[src/rtl/z_core_mem_pkg.sv]
// Shared constants, FSM state type and access-legality helper for the Z-Core memory bridge.
package z_core_mem_pkg;

  localparam logic [2:0] F3_B  = 3'b000;
  localparam logic [2:0] F3_H  = 3'b001;
  localparam logic [2:0] F3_W  = 3'b010;
  localparam logic [2:0] F3_BU = 3'b100;
  localparam logic [2:0] F3_HU = 3'b101;

  localparam int DEF_TIMEOUT_CYCLES = 255;

  typedef enum logic [1:0] {
    ST_IDLE = 2'd0,
    ST_REQ  = 2'd1,
    ST_RSP  = 2'd2,
    ST_DONE = 2'd3
  } state_t;

  // Unsigned widths exist only for loads; alignment follows the access size.
  function automatic logic access_ok(input logic we, input logic [2:0] f3, input logic [1:0] a);
    logic ok;
    ok = 1'b0;
    case (f3)
      F3_B:    ok = 1'b1;
      F3_H:    ok = (a[0] == 1'b0);
      F3_W:    ok = (a == 2'b00);
      F3_BU:   ok = !we;
      F3_HU:   ok = !we && (a[0] == 1'b0);
      default: ok = 1'b0;
    endcase
    return ok;
  endfunction

endpackage

[src/rtl/z_core_lane_align.sv]
// Combinational byte-lane logic: store strobes/replicated data and load extraction/extension.
// Zero latency, no flow control.
module z_core_lane_align
  import z_core_mem_pkg::*;
(
  input  logic [2:0]  funct3,
  input  logic [1:0]  addr_lo,
  input  logic        we,
  input  logic [31:0] store_data,
  input  logic [31:0] load_word,
  output logic [3:0]  wstrb,
  output logic [31:0] wdata,
  output logic [31:0] load_data
);

  logic [31:0] shifted;

  always_comb begin
    wstrb = 4'b0000;
    wdata = store_data;
    if (we) begin
      case (funct3)
        F3_B: begin
          wstrb = 4'b0001 << addr_lo;
          wdata = {4{store_data[7:0]}};
        end
        F3_H: begin
          wstrb = 4'b0011 << addr_lo;
          wdata = {2{store_data[15:0]}};
        end
        F3_W:    wstrb = 4'b1111;
        default: wstrb = 4'b0000;
      endcase
    end
  end

  always_comb begin
    shifted = load_word >> {addr_lo, 3'b000};
    case (funct3)
      F3_B:    load_data = {{24{shifted[7]}}, shifted[7:0]};
      F3_BU:   load_data = {24'd0, shifted[7:0]};
      F3_H:    load_data = {{16{shifted[15]}}, shifted[15:0]};
      F3_HU:   load_data = {16'd0, shifted[15:0]};
      default: load_data = shifted;
    endcase
  end

endmodule

[src/rtl/z_core_mem_bridge.sv]
// Core memory port to valid/ready bus bridge; done 3 cycles after accept on a zero-wait bus, 1 on error.
// Request held stable until bus_req_ready; optional wait limit under Z_CORE_MEM_TIMEOUT_EN.
module z_core_mem_bridge
  import z_core_mem_pkg::*;
#(
  parameter int ADDR_W         = 32,
  parameter int TIMEOUT_CYCLES = DEF_TIMEOUT_CYCLES
) (
  input  logic              clk,
  input  logic              reset,
  input  logic              core_req,
  input  logic              core_we,
  input  logic [ADDR_W-1:0] core_addr,
  input  logic [31:0]       core_wdata,
  input  logic [2:0]        core_funct3,
  output logic              core_busy,
  output logic              core_done,
  output logic              core_err,
  output logic [31:0]       core_rdata,
  output logic              bus_req_valid,
  input  logic              bus_req_ready,
  output logic [ADDR_W-1:0] bus_addr,
  output logic              bus_we,
  output logic [3:0]        bus_wstrb,
  output logic [31:0]       bus_wdata,
  input  logic              bus_rsp_valid,
  input  logic [31:0]       bus_rdata
);

  state_t            state;
  logic              we_q;
  logic [ADDR_W-1:0] addr_q;
  logic [31:0]       wdata_q;
  logic [2:0]        f3_q;
  logic [31:0]       load_data;
  logic              timeout_hit;

  z_core_lane_align u_lane (
    .funct3     (f3_q),
    .addr_lo    (addr_q[1:0]),
    .we         (we_q),
    .store_data (wdata_q),
    .load_word  (bus_rdata),
    .wstrb      (bus_wstrb),
    .wdata      (bus_wdata),
    .load_data  (load_data)
  );

  assign core_busy = (state != ST_IDLE);
  assign bus_addr  = {addr_q[ADDR_W-1:2], 2'b00};
  assign bus_we    = we_q;

`ifdef Z_CORE_MEM_TIMEOUT_EN
  localparam int CNT_W = ($clog2(TIMEOUT_CYCLES + 1) > 8) ? $clog2(TIMEOUT_CYCLES + 1) : 8;
  logic [CNT_W-1:0] wait_cnt;

  // Held at zero in IDLE, so it starts from zero on every entry to REQ.
  always_ff @(posedge clk or posedge reset) begin
    if (reset) begin
      wait_cnt <= '0;
    end else if (state == ST_IDLE) begin
      wait_cnt <= '0;
    end else if (state == ST_REQ || state == ST_RSP) begin
      wait_cnt <= wait_cnt + 1'b1;
    end
  end

  assign timeout_hit = (wait_cnt == CNT_W'(TIMEOUT_CYCLES - 1));
`else
  localparam int unused_timeout = TIMEOUT_CYCLES;
  assign timeout_hit = 1'b0;
`endif

  always_ff @(posedge clk or posedge reset) begin
    if (reset) begin
      state         <= ST_IDLE;
      we_q          <= 1'b0;
      addr_q        <= '0;
      wdata_q       <= '0;
      f3_q          <= 3'b000;
      core_done     <= 1'b0;
      core_err      <= 1'b0;
      core_rdata    <= '0;
      bus_req_valid <= 1'b0;
    end else begin
      core_done <= 1'b0;
      case (state)
        ST_IDLE: begin
          if (core_req) begin
            we_q    <= core_we;
            addr_q  <= core_addr;
            wdata_q <= core_wdata;
            f3_q    <= core_funct3;
            if (access_ok(core_we, core_funct3, core_addr[1:0])) begin
              state         <= ST_REQ;
              bus_req_valid <= 1'b1;
              core_err      <= 1'b0;
            end else begin
              state     <= ST_DONE;
              core_done <= 1'b1;
              core_err  <= 1'b1;
            end
          end
        end
        ST_REQ: begin
          // A handshake in the final wait cycle still wins over the timeout.
          if (bus_req_ready) begin
            bus_req_valid <= 1'b0;
            state         <= ST_RSP;
          end else if (timeout_hit) begin
            bus_req_valid <= 1'b0;
            state         <= ST_DONE;
            core_done     <= 1'b1;
            core_err      <= 1'b1;
          end
        end
        ST_RSP: begin
          if (bus_rsp_valid) begin
            if (!we_q) core_rdata <= load_data;
            state     <= ST_DONE;
            core_done <= 1'b1;
          end else if (timeout_hit) begin
            state     <= ST_DONE;
            core_done <= 1'b1;
            core_err  <= 1'b1;
          end
        end
        ST_DONE: state <= ST_IDLE;
        default: state <= ST_IDLE;
      endcase
    end
  end

endmodule

[config.mk]
export PLATFORM = asap7
export DESIGN_NAME = z_core_mem_bridge
export DESIGN_NICKNAME = d
export VERILOG_FILES = /design/src/rtl/z_core_mem_pkg.sv /design/src/rtl/z_core_lane_align.sv /design/src/rtl/z_core_mem_bridge.sv
export SDC_FILE = /design/constraint.sdc
export NUM_CORES = 1
export LEC_CHECK = 0
export ABC_CLOCK_PERIOD_IN_PS = 560
export BUFFER_PORTS_ARGS = -buffer_cell BUFx2_ASAP7_75t_R
export CORE_UTILIZATION = 30
export CORNER = BC
export DETAILED_ROUTE_END_ITERATION = 12
export PLACE_DENSITY = 0.59
export REMOVE_ABC_BUFFERS = 1
export SLEW_MARGIN = 25
export SYNTH_ARGS = -nofsm -noshare
export SYNTH_HDL_FRONTEND = slang
export SYNTH_SLANG_ARGS = --single-unit
export TNS_END_PERCENT = 100
[constraint.sdc]
# times in ps, capacitances in fF
create_clock -name clk -period 560 [get_ports clk]
set_input_delay 112 -clock clk [delete_from_list [all_inputs] [get_ports clk]]
set_output_delay 112 -clock clk [all_outputs]
set_load 1 [all_outputs]
* After elaboration in Yosys (flattened, before gate mapping)
Index checks and enable logic that the tools add are counted.
Operators by class: eq/ne operators 15, shift-type cells 3, multiplexer cells 21, bitwise gates (word level) 2, reductions and logical operators 12
Operators by type and width (count):
- case mux 32 bit (4 select lines) | 1
- case mux 32 bit (2 select lines) | 1
- two-way mux 32 bit | 1
- right shift 32 x 5 -> 32 bit | 1
- equality test 3 bit, second input constant | 4
- case mux 4 bit (3 select lines) | 1
- two-way mux 1 bit | 8
- two-way mux 2 bit | 4
- != test 2 bit, second input constant | 4
- case mux 2 bit (4 select lines) | 1
- equality test 3 x 1 -> 1 bit, second input constant | 2
- equality test 3 x 2 -> 1 bit, second input constant | 2
- zero test 3 bit | 2
- AND reduction 3 bit | 2
- case mux 1 bit (5 select lines) | 1
- equality test 2 bit, second input constant | 2
- zero test 2 bit | 2
- two-way mux 4 bit | 1
- case mux 1 bit (2 select lines) | 2
- AND reduction 4 bit | 1
- nonzero test 2 bit | 2
- left shift 1 x 2 -> 4 bit, first input constant | 1
- left shift 2 x 2 -> 4 bit, first input constant | 1
- equality test 2 x 1 -> 1 bit, second input constant | 1
- 4 further kinds | 5
Storage, ports and cells: register bits after elaboration 105, bits of input ports 105, output and inout bits 105

* Longest topological paths before layout
Gate-level depths: netlist of the first run.
depth after elaboration 8, depth in mapped cells 8, mapped depth without buffers 5

* Hierarchy
Synthesis of the first run repeated with hierarchy kept, for this count alone.
Unflattened totals: cell total of the unflattened synthesis 756, area total of the unflattened synthesis 95.222 µm²
By module, submodules not included:
- z_core_mem_bridge | times used 1, cells an instance 531, area each 74.489 µm²
- z_core_lane_align | times used 1, cells an instance 225, area each 20.733 µm²

* Worst setup path before layout of the first run
OpenSTA, ideal clock, no wires.
kind register to output, from register f3_q[2], to output bus_wdata[17], arrival time 178.7 ps, data required time 448.0 ps, path slack 269.3 ps, stages on the path, launching flop included 8, buffers on the path 3, cell sequence DFFASRHQNx1 > INVx1 > BUFx2 > OR3x1 > BUFx2 > BUFx2 > NAND2x1 > OA21x2
On the way: word-level cells in the longest chain between the ends 3, elaborated cells on any way between the ends 4, classes of those cells 1 x eq/ne; 2 x mux; 1 x reduce/logical
Ends and longest elaborated chain:
- start, declared | RTL line z_core_mem_bridge.sv:34 | logic [2:0] f3_q;
- start signal, assigned | RTL line z_core_mem_bridge.sv:93 | f3_q <= core_funct3;
- equality test 3 x 1 -> 1 bit / zero test 3 bit (equally long branches) | RTL line z_core_lane_align.sv:22 | case (funct3)
- case mux 32 bit (2 select lines) * | RTL line z_core_lane_align.sv:22
- two-way mux 32 bit * | RTL line z_core_lane_align.sv:21 | if (we) begin
- end, declared | RTL line z_core_mem_bridge.sv:25 | output logic [31:0] bus_wdata,
Every way passes the cells marked *; elsewhere a longest branch is shown, timed or not.

* Final worst setup path of the first run
from register f3_q[1], to output bus_wdata[16]
The elaborated chain is that of the path after synthesis.

==> out/results.env, run 1 <==
SYN_AREA_PER_CELL_UM2=0.135
WORST_PATH_BUF_INV=2
MAXSLEWHEADROOM=0.291
POST-DP-HPWL_UM=1640
SETUP-VIOLATIONS-FINAL=0
CP-START-KIND='register'
RSZ0062_AT_GRT='false'
TIMING.SETUP.TNS_PS=0
LAYOUTNONFILLERINSTCOUNT=1011
DRT-INITIAL-DRC-COUNT=159
NETS=987
FIRST_PASS_GRT_WIRE_LENGTH_UM=3410
FLOORPLAN.DIE.WIDTH_UM=19.0
DR_TOTAL_VIAS=6559
CORE_UM2=283
WORSTSETUPPATHTYPE='register to primary output'
CTS.REPAIR.RESIZED=0
TIMING.CRITICAL_PATH.SLOWEST_STAGE_CELL='DFFASRHQNx1'
YOSYS_WARNINGS=1
CTS_BUFFER_COUNT=9
CPLARGESTDELAYFAMILY='simple AND/OR/NAND/NOR gates'
DPL.CELL_COUNT=995
CTS_NUM_SINKS=105
CP_MAX_FO=16
POWER_DENSITY_nW_PER_UM2=15700
SKEW_PS=4.10
PERIOD_SHARE=0.696
DRIVE_GT1_FRAC=0.433
CLOCK_TREE.HTREE_LEVEL_COUNT=3
CTS_SETUP_BUFFERS=0
AVGVIACOUNTPERCELL=6.49
POSTCTSHOLDBUFS=0
REMAINING_DRC_ERRORS=0
PERIOD_NEEDED_PS=389
INITIAL_UTIL=0.305
DIE_AREA_UM2=360
HOLD_CLASS='register to register'
TRITONCTS_CLOCK_TREE='done'
CLOCKROOTBUFFER='BUFx4'
SYNTH-SEQ-CELLS=105
CP.ARRIVAL_PS=278
YS_SEQ_AREA_FRAC=0.461
CORE.ROWCOUNT=62
AREA.SEQUENTIAL_UM2=39.8
MULTI_INPUT_COMB_AREA_UM2=36.1
FINALHOLDVIOLCOUNT=0
MAX_FREQ_GHz=2.57
MAXCAPVIOLATIONS=0
KIND_OF_END_POINT_OF_THE_CRITICAL_PATH='primary output'
CLOCK_LATENCY_PS=51
TOP_LEVEL_PORTS=210
DRT_FIRST_PASS_ITERS=4
WORST_SLEW_PIN_SLEW_PS=227
M2WIRELENGTH_UM=862
NFILLCELLS=1488
I_O_BUFFERS=207
FLOORPLAN.DIE.HEIGHT_UM=19.0
STATUS='complete, no violations'
WORST_VDD_DROP_V=0.00305
CLOCK_TRANSITION_AT_THE_REGISTERS_OF_THE_REPORTED_PATHS_PS=27
WL_PER_CELL_UM=2.23
ANTENNA-DIODE-COUNT=0
GLOBAL_ROUTE.USAGE.TOTAL=0.0758
ROUTED_WIRELENGTH_UM=2250
FINALWEIGHTEDCONGESTION=0.543
CTS-ROOT-TO-SINK-BUFFERS=2
GRT_MAX_DEGREE=106
SYN_INST=639
CRIT_PATH_CELL_TRACE='INVx1, OR3x1, NAND2x1, OA21x2, BUFx2'
SYN2LAYOUT_AREA_GROWTH_PCT=22.7
CRITICAL_PATH_REQUIRED_PS=448
SYNTH_AREA_UM2=86.4
GLOBAL_ROUTE.OVERFLOW_TOTAL=0
NUMBER_OF_GLOBAL_ROUTE_VIAS_BEFORE_REPAIR=6170
COMMONEST_CELLS_AFTER_ROUTING_FILL_AND_TAPS_ASIDE='BUFx2 (207), DFFASRHQNx1 (105), TIEHIx1 (105)'
DETAILROUTE.WIRELENGTH.M3_UM=987
FINAL-MAX-SLEW-VIOLATION-COUNT=0
NETLIST-CELL-TYPE-COUNT=28
P_LEAK_nW=52.3
NUMBER_OF_ROUTED_NETS_WITH_ANTENNA_VIOLATIONS=0
FINAL_COMMON_CELL='BUFx2'
CPPEAKSTAGEDELAY_PS=72
ROUTE.M4.WL_UM=312
==> final cells by class <==
class                      instances  share of cell area
sequential                       105               0.376
multi-input combinational        360               0.340
timing repair buffer             215               0.151
tie                              107              0.0442
inverter                          84              0.0349
tap                              124              0.0341
clock inverter                     7              0.0111
clock buffer                       9             0.00867
==> synthesized netlist by cell type, drive strengths merged <==
library cell  count  area, µm²
OA211            11       1.28
AOI22            24       3.50
OR3              48       4.20
AO32              1      0.117
NOR2              2      0.175
OAI21            18       2.10
AO22              8       1.05
TIELO             1     0.0437
AND2             29       2.54
OR4               1      0.102
BUF              88       6.77
AO221             1      0.146
TIEHI             1     0.0437
AOI21             2      0.233
AND3              4      0.350
INV              84       3.69
OA33              8       1.17
NAND2            63       5.63
OA21             84       8.57
AND4              1      0.102
DFFASRHQN       105       39.8
AO21             38       3.32
OR2              17       1.49
==> power by group <==
part           internal (mW)  switching (mW)
registers              0.501           0.131
logic                  0.465           0.400
clock network         0.0515           0.114
total                   1.02           0.645
==> registers in the layout, indices dropped and copies added, names as in the netlist <==
register	cells
core_rdata	32
core_err	1
state	2
wdata_q	32
addr_q	32
f3_q	3
core_done	1
bus_req_valid	1
bus_we	1
==> cells by family after synthesis <==
group	Yosys count	share of synthesized area
AOI/OAI and AO/OA	195	0.249
buffers and inverters	172	0.121
DFF	105	0.461
other	2	0.00101
and+or+nand+nor	165	0.169
==> layer usage <==
metal  vias to the layer above  global-route usage  part of all wire
M1                        2447                   -                 -
M2                        3562               0.171              0.38
M3                         454               0.138              0.44
M4                          94              0.0423              0.14
M5                           2              0.0232             0.040
M6                           0                   0                 0
M7                           -                   0                 0
==> path summary, 6_finish.rpt <==
path	endpoint	startpoint	slack (ps)	cells past startpoint
hold reg to reg	core_rdata[28]	core_rdata[28]	38	1
setup reg to reg	core_rdata[21]	addr_q[1]	275	5
max in group asynchronous	core_rdata[30]	reset	407	3
setup / recovery	bus_wdata[16]	f3_q[1]	171	5
min in group asynchronous	addr_q[4]	reset	72	3
hold / removal	core_rdata[28]	core_rdata[28]	38	1
==> stage by stage <==
step	area, µm²	utilization	hold WS, ps	power, mW	setup WS [ps]
after floorplan	84.2	-	37.3	1.23	123
after global placement	104	0.366	38.3	1.50	232
after detailed placement	104	0.367	38.5	1.51	230
after CTS	106	0.375	38.7	1.67	169
after global routing	106	0.375	39.5	1.73	156
final	106	0.375	38.4	1.66	171
(Power assumes the default switching activity.)
==> run 2, diff against run 1 <==
Settings changed: ABC_CLOCK_PERIOD_IN_PS 560 to 360.
Clock period 560 ps to 360 ps, I/O delays scaled along.
==> run 2 against run 1 <==
  * Worst hold slack worse by 8.2 ps
  * Global-route usage about the same
  * Sequential cell count stayed put
  * Final area grew 0.47%
  * First-iteration DRC count grew 17%
==> out/results.env, run 2 (synthesis results as in run 1) <==
STATUS='complete, no violations'
CP.ARRIVAL_PS=268  # -10 ps
DETAILROUTE.WIRELENGTH.M3_UM=966  # -2.1%
HOLDPATHSTAGES=2  # +1
WORST-R2R-SETUP-SLACK_PS=99  # -176 ps
DRT-INITIAL-DRC-COUNT=186  # +17%
DR_TOTAL_VIAS=6585  # +0.40%
FLOORPLAN.DIE.WIDTH_UM=19.0  # unchanged
INTERNAL_POWER_mW=1.58  # +55%
TOP_LEVEL_PORTS=210  # unchanged
CTS_SETUP_BUFFERS=0  # unchanged
POWER.SHARE.SWITCHING=0.388  # about the same
DRIVE_GT1_FRAC=0.434  # +0.00128
FLOORPLAN.DIE.HEIGHT_UM=19.0  # unchanged
INITIAL_UTIL=0.305  # unchanged
FINALWEIGHTEDCONGESTION=0.544  # +0.18%
NETS=989  # +0.20%
CRITICAL_PATH.STARTPOINT='f3_q[0]'
REG_TOP3='addr_q (32), core_rdata (32), wdata_q (32)'
WORST_HOLD_ENDPOINT='wdata_q[21]'
ANTENNA-DIODE-COUNT=0  # unchanged
PERIOD_NEEDED_PS=340
CP_MAX_FO=16  # unchanged
REG2REG_DEPTH=5  # unchanged
DPL.CELL_COUNT=997  # +0.20%
SHARE_COMB_OF_TOTAL_POWER=0.530  # +0.010
AVGVIACOUNTPERCELL=6.50  # +0.20%
MAXCAPVIOLATIONS=0  # unchanged
WORST_VDD_DROP_V=0.00513  # +68%
TOP_LAYER_USED='M5'
FIRST_PASS_GRT_WIRE_LENGTH_UM=3410  # -0.15%
NUMBER_OF_ROUTED_NETS_WITH_ANTENNA_VIOLATIONS=0  # unchanged
NUMBER_OF_GLOBAL_ROUTE_VIAS_BEFORE_REPAIR=6068  # -1.7%
PWR-SHARE-SEQ=0.371  # -0.009
COMMONEST_CELLS_AFTER_ROUTING_FILL_AND_TAPS_ASIDE='BUFx2 (207), DFFASRHQNx1 (105), TIEHIx1 (105)'
HOLD_CLASS='primary input to register'
CTS.REPAIR.RESIZED=0  # unchanged
REMAINING_DRC_ERRORS=0  # unchanged
ROUTE.M4.WL_UM=330  # +5.8%
CORE.ROWCOUNT=62  # unchanged
WL_PER_CELL_UM=2.23  # +0.16%
DESIGN_AREA_UM2=106  # +0.47%
ROUTED_WIRELENGTH_UM=2260  # +0.36%
CLOCK_TREE.HTREE_LEVEL_COUNT=3  # unchanged
CTS-ROOT-TO-SINK-BUFFERS=2  # unchanged
PLACEDINSTANCEAREA_UM2=104  # +0.11%
PERIOD_SHARE=0.944
KIND_OF_END_POINT_OF_THE_CRITICAL_PATH='primary output'
TRITONCTS_CLOCK_TREE='done'
REGTOREGSTARTPOINT='f3_q[0]'
GLOBAL_ROUTE.OVERFLOW_TOTAL=0  # unchanged
HOLDCRITSTARTPOINT='core_wdata[21]'
DIE_AREA_UM2=360  # unchanged
CRITICAL_PATH_REQUIRED_PS=288  # -160 ps
MAX_FREQ_GHz=2.94
POST-DP-HPWL_UM=1660  # +0.91%
POSTCTSHOLDBUFS=0  # unchanged
CLOCKROOTBUFFER='BUFx4'
SKEW_PS=3.71  # -0.395 ps
FINAL_COMMON_CELL='BUFx2'
P_SW_mW=1.00  # +56%
PLACE_WS_PS=80.6  # -149 ps
M2WIRELENGTH_UM=871  # +1.0%
RSZ0062_AT_GRT='false'
WORSTREG2REGEND='core_rdata[16]'
CP-START-KIND='register'
P_LEAK_nW=52.4  # +0.22%
DRT_FIRST_PASS_ITERS=4  # unchanged
WORST_HOLD_SLACK_PS=30.2  # -8.22 ps
CORE_UM2=283  # unchanged
POWER.SHARE.CLOCK=0.099  # about the same
FINALHOLDVIOLCOUNT=0  # unchanged
FINAL-MAX-SLEW-VIOLATION-COUNT=0  # unchanged
GRT_MAX_DEGREE=106  # unchanged
POWER_DENSITY_nW_PER_UM2=24300  # +55%
CTS_BUFFER_COUNT=9  # unchanged
CTS_NUM_SINKS=105  # unchanged
GLOBAL_ROUTE.USAGE.TOTAL=0.0760  # +0.000178
MAXSLEWHEADROOM=0.382  # +0.0903
SETUP-VIOLATIONS-FINAL=0  # unchanged
POSTLAYOUTSETUPSLACKWORST_PS=20.3  # -150 ps
I_O_BUFFERS=207  # unchanged
CLOCK_LATENCY_PS=51  # about the same
SYN2LAYOUT_AREA_GROWTH_PCT=23.2
CLOCK_TRANSITION_AT_THE_REGISTERS_OF_THE_REPORTED_PATHS_PS=28  # +2 ps
WORSTSETUPPATHTYPE='register to primary output'
NFILLCELLS=1487  # -0.067%
LAYOUTNONFILLERINSTCOUNT=1013  # +0.20%
WORST_SLEW_PIN_SLEW_PS=198  # -28.9 ps
## run 2: critical path: stages, from the launching register on
cell and delay, ps:
DFFASRHQNx1 83, NAND2x2 52, OA33x2 33, OR2x2 17
OAI21x1 9, BUFx2 18
## run 2: how the worst max path moves through the flow
stage	slack, ps	to	cells after the start
after floorplan	-46	addr_q[0]	4
after global placement	82	bus_wdata[14]	5
after detailed placement	81	bus_wdata[30]	5
after CTS	20	bus_wdata[14]	5
after global routing	8	bus_wdata[16]	5
final	20	bus_wdata[24]	5
## run 2: final cells by class
| cell class | count | area (µm²) | share of cell area |
|---|---|---|---|
| Inverter | 84 | 3.70 | 0.0348 |
| Tie cell | 107 | 4.68 | 0.0439 |
| Multi-Input combinational cell | 360 | 36.1 | 0.339 |
| Tap cell | 124 | 3.62 | 0.0340 |
| Timing Repair Buffer | 217 | 16.1 | 0.152 |
| Clock buffer | 9 | 0.919 | 0.00863 |
| Sequential cell | 105 | 39.8 | 0.374 |
| Clock inverter | 7 | 1.56 | 0.0146 |
## run 2: metrics by stage
stage / utilization / power [mW] / setup TNS [ps]
3_3_place_gp: 0.368 / 2.35 / 0
6_report: 0.376 / 2.58 / 0
3_5_place_dp: 0.368 / 2.35 / 0
5_1_grt: 0.376 / 2.69 / 0
4_1_cts: 0.376 / 2.60 / 0
2_1_floorplan: - / 1.91 / -2064
## run 2: power by group through the flow
stage	Clock [mW]	Combinational (mW)	Sequential, mW
finish	0.256	1.37	0.959
global route	0.275	1.45	0.973
CTS	0.263	1.38	0.959
detailed placement	0	1.38	0.972
global placement	0	1.38	0.972
floorplan	0	0.945	0.970
## run 2: routing by layer
metal,up-vias,GRT usage
M5,0,0.0234
M7,-,0
M4,99,0.0472
M2,3594,0.172
M3,441,0.134
M1,2451,-
M6,0,0
==> run 3, diff against run 2 <==
Settings changed: ABC_AREA set to 1, PLACE_DENSITY 0.59 to unset, PLACE_DENSITY_LB_ADDON set to 0.08.
==> run 3 against run 2 <==
  * Global-route usage decreased by 0.35 points
  * Clock skew is 0.13 ps lower
  * Critical path type unchanged
  * Die area increased by 5.6%
  * First-iteration DRC count shrank 31%
  * Utilization is 0.52 points lower
  * Combinational power grew 10%
==> out/results.env, run 3 <==
DRT_FIRST_PASS_ITERS=3  # -1
FLOORPLAN.DIE.WIDTH_UM=19.5  # +2.7%
TIMING.SETUP.TNS_PS=0  # unchanged
CLOCK_TREE.HTREE_LEVEL_COUNT=3  # unchanged
SYN_INST=712  # +11%
HOLD_CLASS='primary input to register'
SYN_AREA_PER_CELL_UM2=0.129  # -4.7%
PERIOD_SHARE=0.921  # -0.0224
DETAILROUTE.WIRELENGTH.M3_UM=1000  # +3.7%
CTS.REPAIR.RESIZED=0  # unchanged
COMMONEST_CELLS_AFTER_ROUTING_FILL_AND_TAPS_ASIDE='BUFx2 (207), DFFASRHQNx1 (105), TIEHIx1 (105)'
P_LEAK_nW=51.4  # -2.0%
MAX_FREQ_GHz=3.02  # +2.4%
YS_SEQ_AREA_FRAC=0.434  # -0.0270
CORE.ROWCOUNT=64  # +3.2%
KIND_OF_END_POINT_OF_THE_CRITICAL_PATH='primary output'
SYN2LAYOUT_AREA_GROWTH_PCT=21.9
WORSTSETUPPATHTYPE='register to primary output'
CLOCKROOTBUFFER='BUFx4'
INITIAL_UTIL=0.305  # -0.000855
NETS=1070  # +8.2%
DRIVE_GT1_FRAC=0.302  # -0.132
INTERNAL_POWER_mW=1.51  # -4.5%
DRT-INITIAL-DRC-COUNT=128  # -31%
PLACEDINSTANCEAREA_UM2=110  # +5.3%
YOSYS_WARNINGS=1  # unchanged
AREA_LEADER_NETLIST='DFFASRHQNx1'
POWER.SHARE.CLOCK=0.095  # -0.004
ANTENNA-DIODE-COUNT=0  # unchanged
WL_PER_CELL_UM=2.06  # -7.7%
TOP_LAYER_USED='M5'
CTS_BUFFER_COUNT=9  # unchanged
TOP_LEVEL_PORTS=210  # unchanged
SYNTH-SEQ-CELLS=105  # unchanged
FINALWEIGHTEDCONGESTION=0.539  # -0.90%
POWER_DENSITY_nW_PER_UM2=23700  # -2.3%
CP-START-KIND='register'
SETUP-VIOLATIONS-FINAL=0  # unchanged
ROUTE.M4.WL_UM=211  # -36%
SYNTHARSTFLOPSHARE=1.00  # unchanged
P_SW_mW=1.14  # +14%
FINALHOLDVIOLCOUNT=0  # unchanged
CLOCK_TRANSITION_AT_THE_REGISTERS_OF_THE_REPORTED_PATHS_PS=26  # -2 ps
I_O_BUFFERS=207  # unchanged
YOSYSTOPAREACELLSHARE=0.434  # -0.0270
POSTCTSHOLDBUFS=0  # unchanged
TRITONCTS_CLOCK_TREE='done'
FINAL-MAX-SLEW-VIOLATION-COUNT=0  # unchanged
DESIGN_AREA_UM2=112  # +5.0%
NFILLCELLS=1684  # +13%
CPPEAKSTAGEDELAY_PS=60  # -23 ps
GRT_MAX_DEGREE=63  # -41%
M2WIRELENGTH_UM=934  # +7.2%
REG_TOP3='addr_q (32), core_rdata (32), wdata_q (32)'
POST-DP-HPWL_UM=1650  # -0.45%
CTS_NUM_SINKS=105  # unchanged
WORST_VDD_DROP_V=0.00485  # -5.4%
CP_MAX_FO=18  # +2
PERIOD_NEEDED_PS=332  # -8.06 ps
NETLIST-CELL-TYPE-COUNT=26  # -7.1%
WORST_SLEW_PIN_SLEW_PS=161  # -36.5 ps
FINAL_COMMON_CELL='BUFx2'
STATUS='complete, no violations'
SHARE_COMB_OF_TOTAL_POWER=0.571  # +0.041
GLOBAL_ROUTE.OVERFLOW_TOTAL=0  # unchanged
SYNTH_COMMON_CELLS='DFFASRHQNx1 (105), INVx1 (98), NOR2x1 (88), AO21x1 (87), BUFx2 (70)'
TIMING.CRITICAL_PATH.SLOWEST_STAGE_CELL='DFFASRHQNx1'
CLOCK_LATENCY_PS=51  # about the same
REMAINING_DRC_ERRORS=0  # unchanged
RSZ0062_AT_GRT='false'
CP.ARRIVAL_PS=260  # -8 ps
DIE_AREA_UM2=380  # +5.6%
YS.FLOP_TYPE='DFFASRHQNx1'
CORE_UM2=301  # +6.5%
MAXSLEWHEADROOM=0.496  # +0.114
SYNTH_AREA_UM2=91.8  # +6.2%
MAXCAPVIOLATIONS=0  # unchanged
CTS_SETUP_BUFFERS=0  # unchanged
SKEW_PS=3.58  # -0.126 ps
SYNTH_TOP_CELLS_BY_AREA='DFFASRHQNx1 (43%), NOR2x1 (8.4%), AO21x1 (8.3%)'
CRITICAL_PATH_REQUIRED_PS=288  # about the same
DR_TOTAL_VIAS=6729  # +2.2%
NUMBER_OF_GLOBAL_ROUTE_VIAS_BEFORE_REPAIR=6409  # +5.6%
CTS-ROOT-TO-SINK-BUFFERS=2  # unchanged
CRIT_PATH_CELL_TRACE='AND2x2, NAND2x2, INVx2, AO21x1, BUFx2'
NUMBER_OF_ROUTED_NETS_WITH_ANTENNA_VIOLATIONS=0  # unchanged
AVGVIACOUNTPERCELL=6.13  # -5.7%
FLOORPLAN.DIE.HEIGHT_UM=19.5  # +2.7%
POWER.SHARE.SWITCHING=0.431  # +0.0426
YOSYSMOSTFREQUENTCELL='DFFASRHQNx1'
PWR-SHARE-SEQ=0.334  # -0.037
FIRST_PASS_GRT_WIRE_LENGTH_UM=3480  # +2.0%
GLOBAL_ROUTE.USAGE.TOTAL=0.0725  # -0.00352
ROUTED_WIRELENGTH_UM=2260  # unchanged
==> run 3: critical path: cells and delay by family (launching register included) <==
kind | cells | cell delay (ps)
AO/OA/AOI/OAI | 1 | 28
flip-flops | 1 | 60
buffers and inverters | 2 | 57
AND/OR/NAND/NOR | 2 | 57
==> run 3: layout make-up <==
cell class | count | area (µm²) | share of cell area
tie | 107 | 4.68 | 0.0418
multi-input combinational | 419 | 40.6 | 0.363
clock inverter | 6 | 0.991 | 0.00886
sequential | 105 | 39.8 | 0.356
timing repair buffer | 217 | 16.1 | 0.144
inverter | 106 | 4.81 | 0.0430
clock buffer | 10 | 1.09 | 0.00978
tap | 128 | 3.73 | 0.0334
==> run 3: logic make-up after synthesis <==
family	Yosys count	share of synthesized area
flops	105	0.434
buf+inv	186	0.123
simple gates	212	0.210
other cells	2	0.000953
compound gates	207	0.233
==> run 3: per-layer routing <==
| metal | track usage | vias up |
|---|---|---|
| M1 | - | 2616 |
| M2 | 0.164 | 3659 |
| M3 | 0.135 | 329 |
| M4 | 0.0330 | 125 |
| M5 | 0.0260 | 0 |
| M6 | 0 | 0 |
| M7 | 0 | - |
==> run 3: final timing paths <==
| kind | start | endpoint | slack, ps | cells past startpoint |
|---|---|---|---|---|
| hold reg to reg | bus_req_valid | bus_req_valid | 41 | 1 |
| max in group asynchronous | reset | addr_q[3] | 271 | 3 |
| min in group asynchronous | reset | wdata_q[24] | 31 | 3 |
| hold / removal | core_wdata[10] | wdata_q[10] | 29 | 2 |
| setup / recovery | f3_q[2] | bus_wstrb[0] | 28 | 5 |
| setup reg to reg | state[0] | bus_req_valid | 112 | 6 |
==> run 3: power by group through the flow <==
stage	sequential, mW	combinational, mW	clock [mW]
floorplan	0.931	1.07	0
global placement	0.900	1.53	0
detailed placement	0.900	1.53	0
CTS	0.888	1.53	0.260
global route	0.899	1.61	0.270
finish	0.886	1.51	0.252
==> run 3: per-stage QoR <==
stage                     hold WS (ps)  setup slack, ps  std cells  utilization  power [mW]
after detailed placement          39.8             84.6       1081        0.364        2.43
after global routing              25.4             15.2       1098        0.371        2.78
after global placement            40.1             85.8       1081        0.364        2.43
final                             29.3             28.4       1098        0.371        2.65
after floorplan                   38.1             22.6        737            -        2.00
after CTS                         27.1             24.9       1097        0.370        2.68
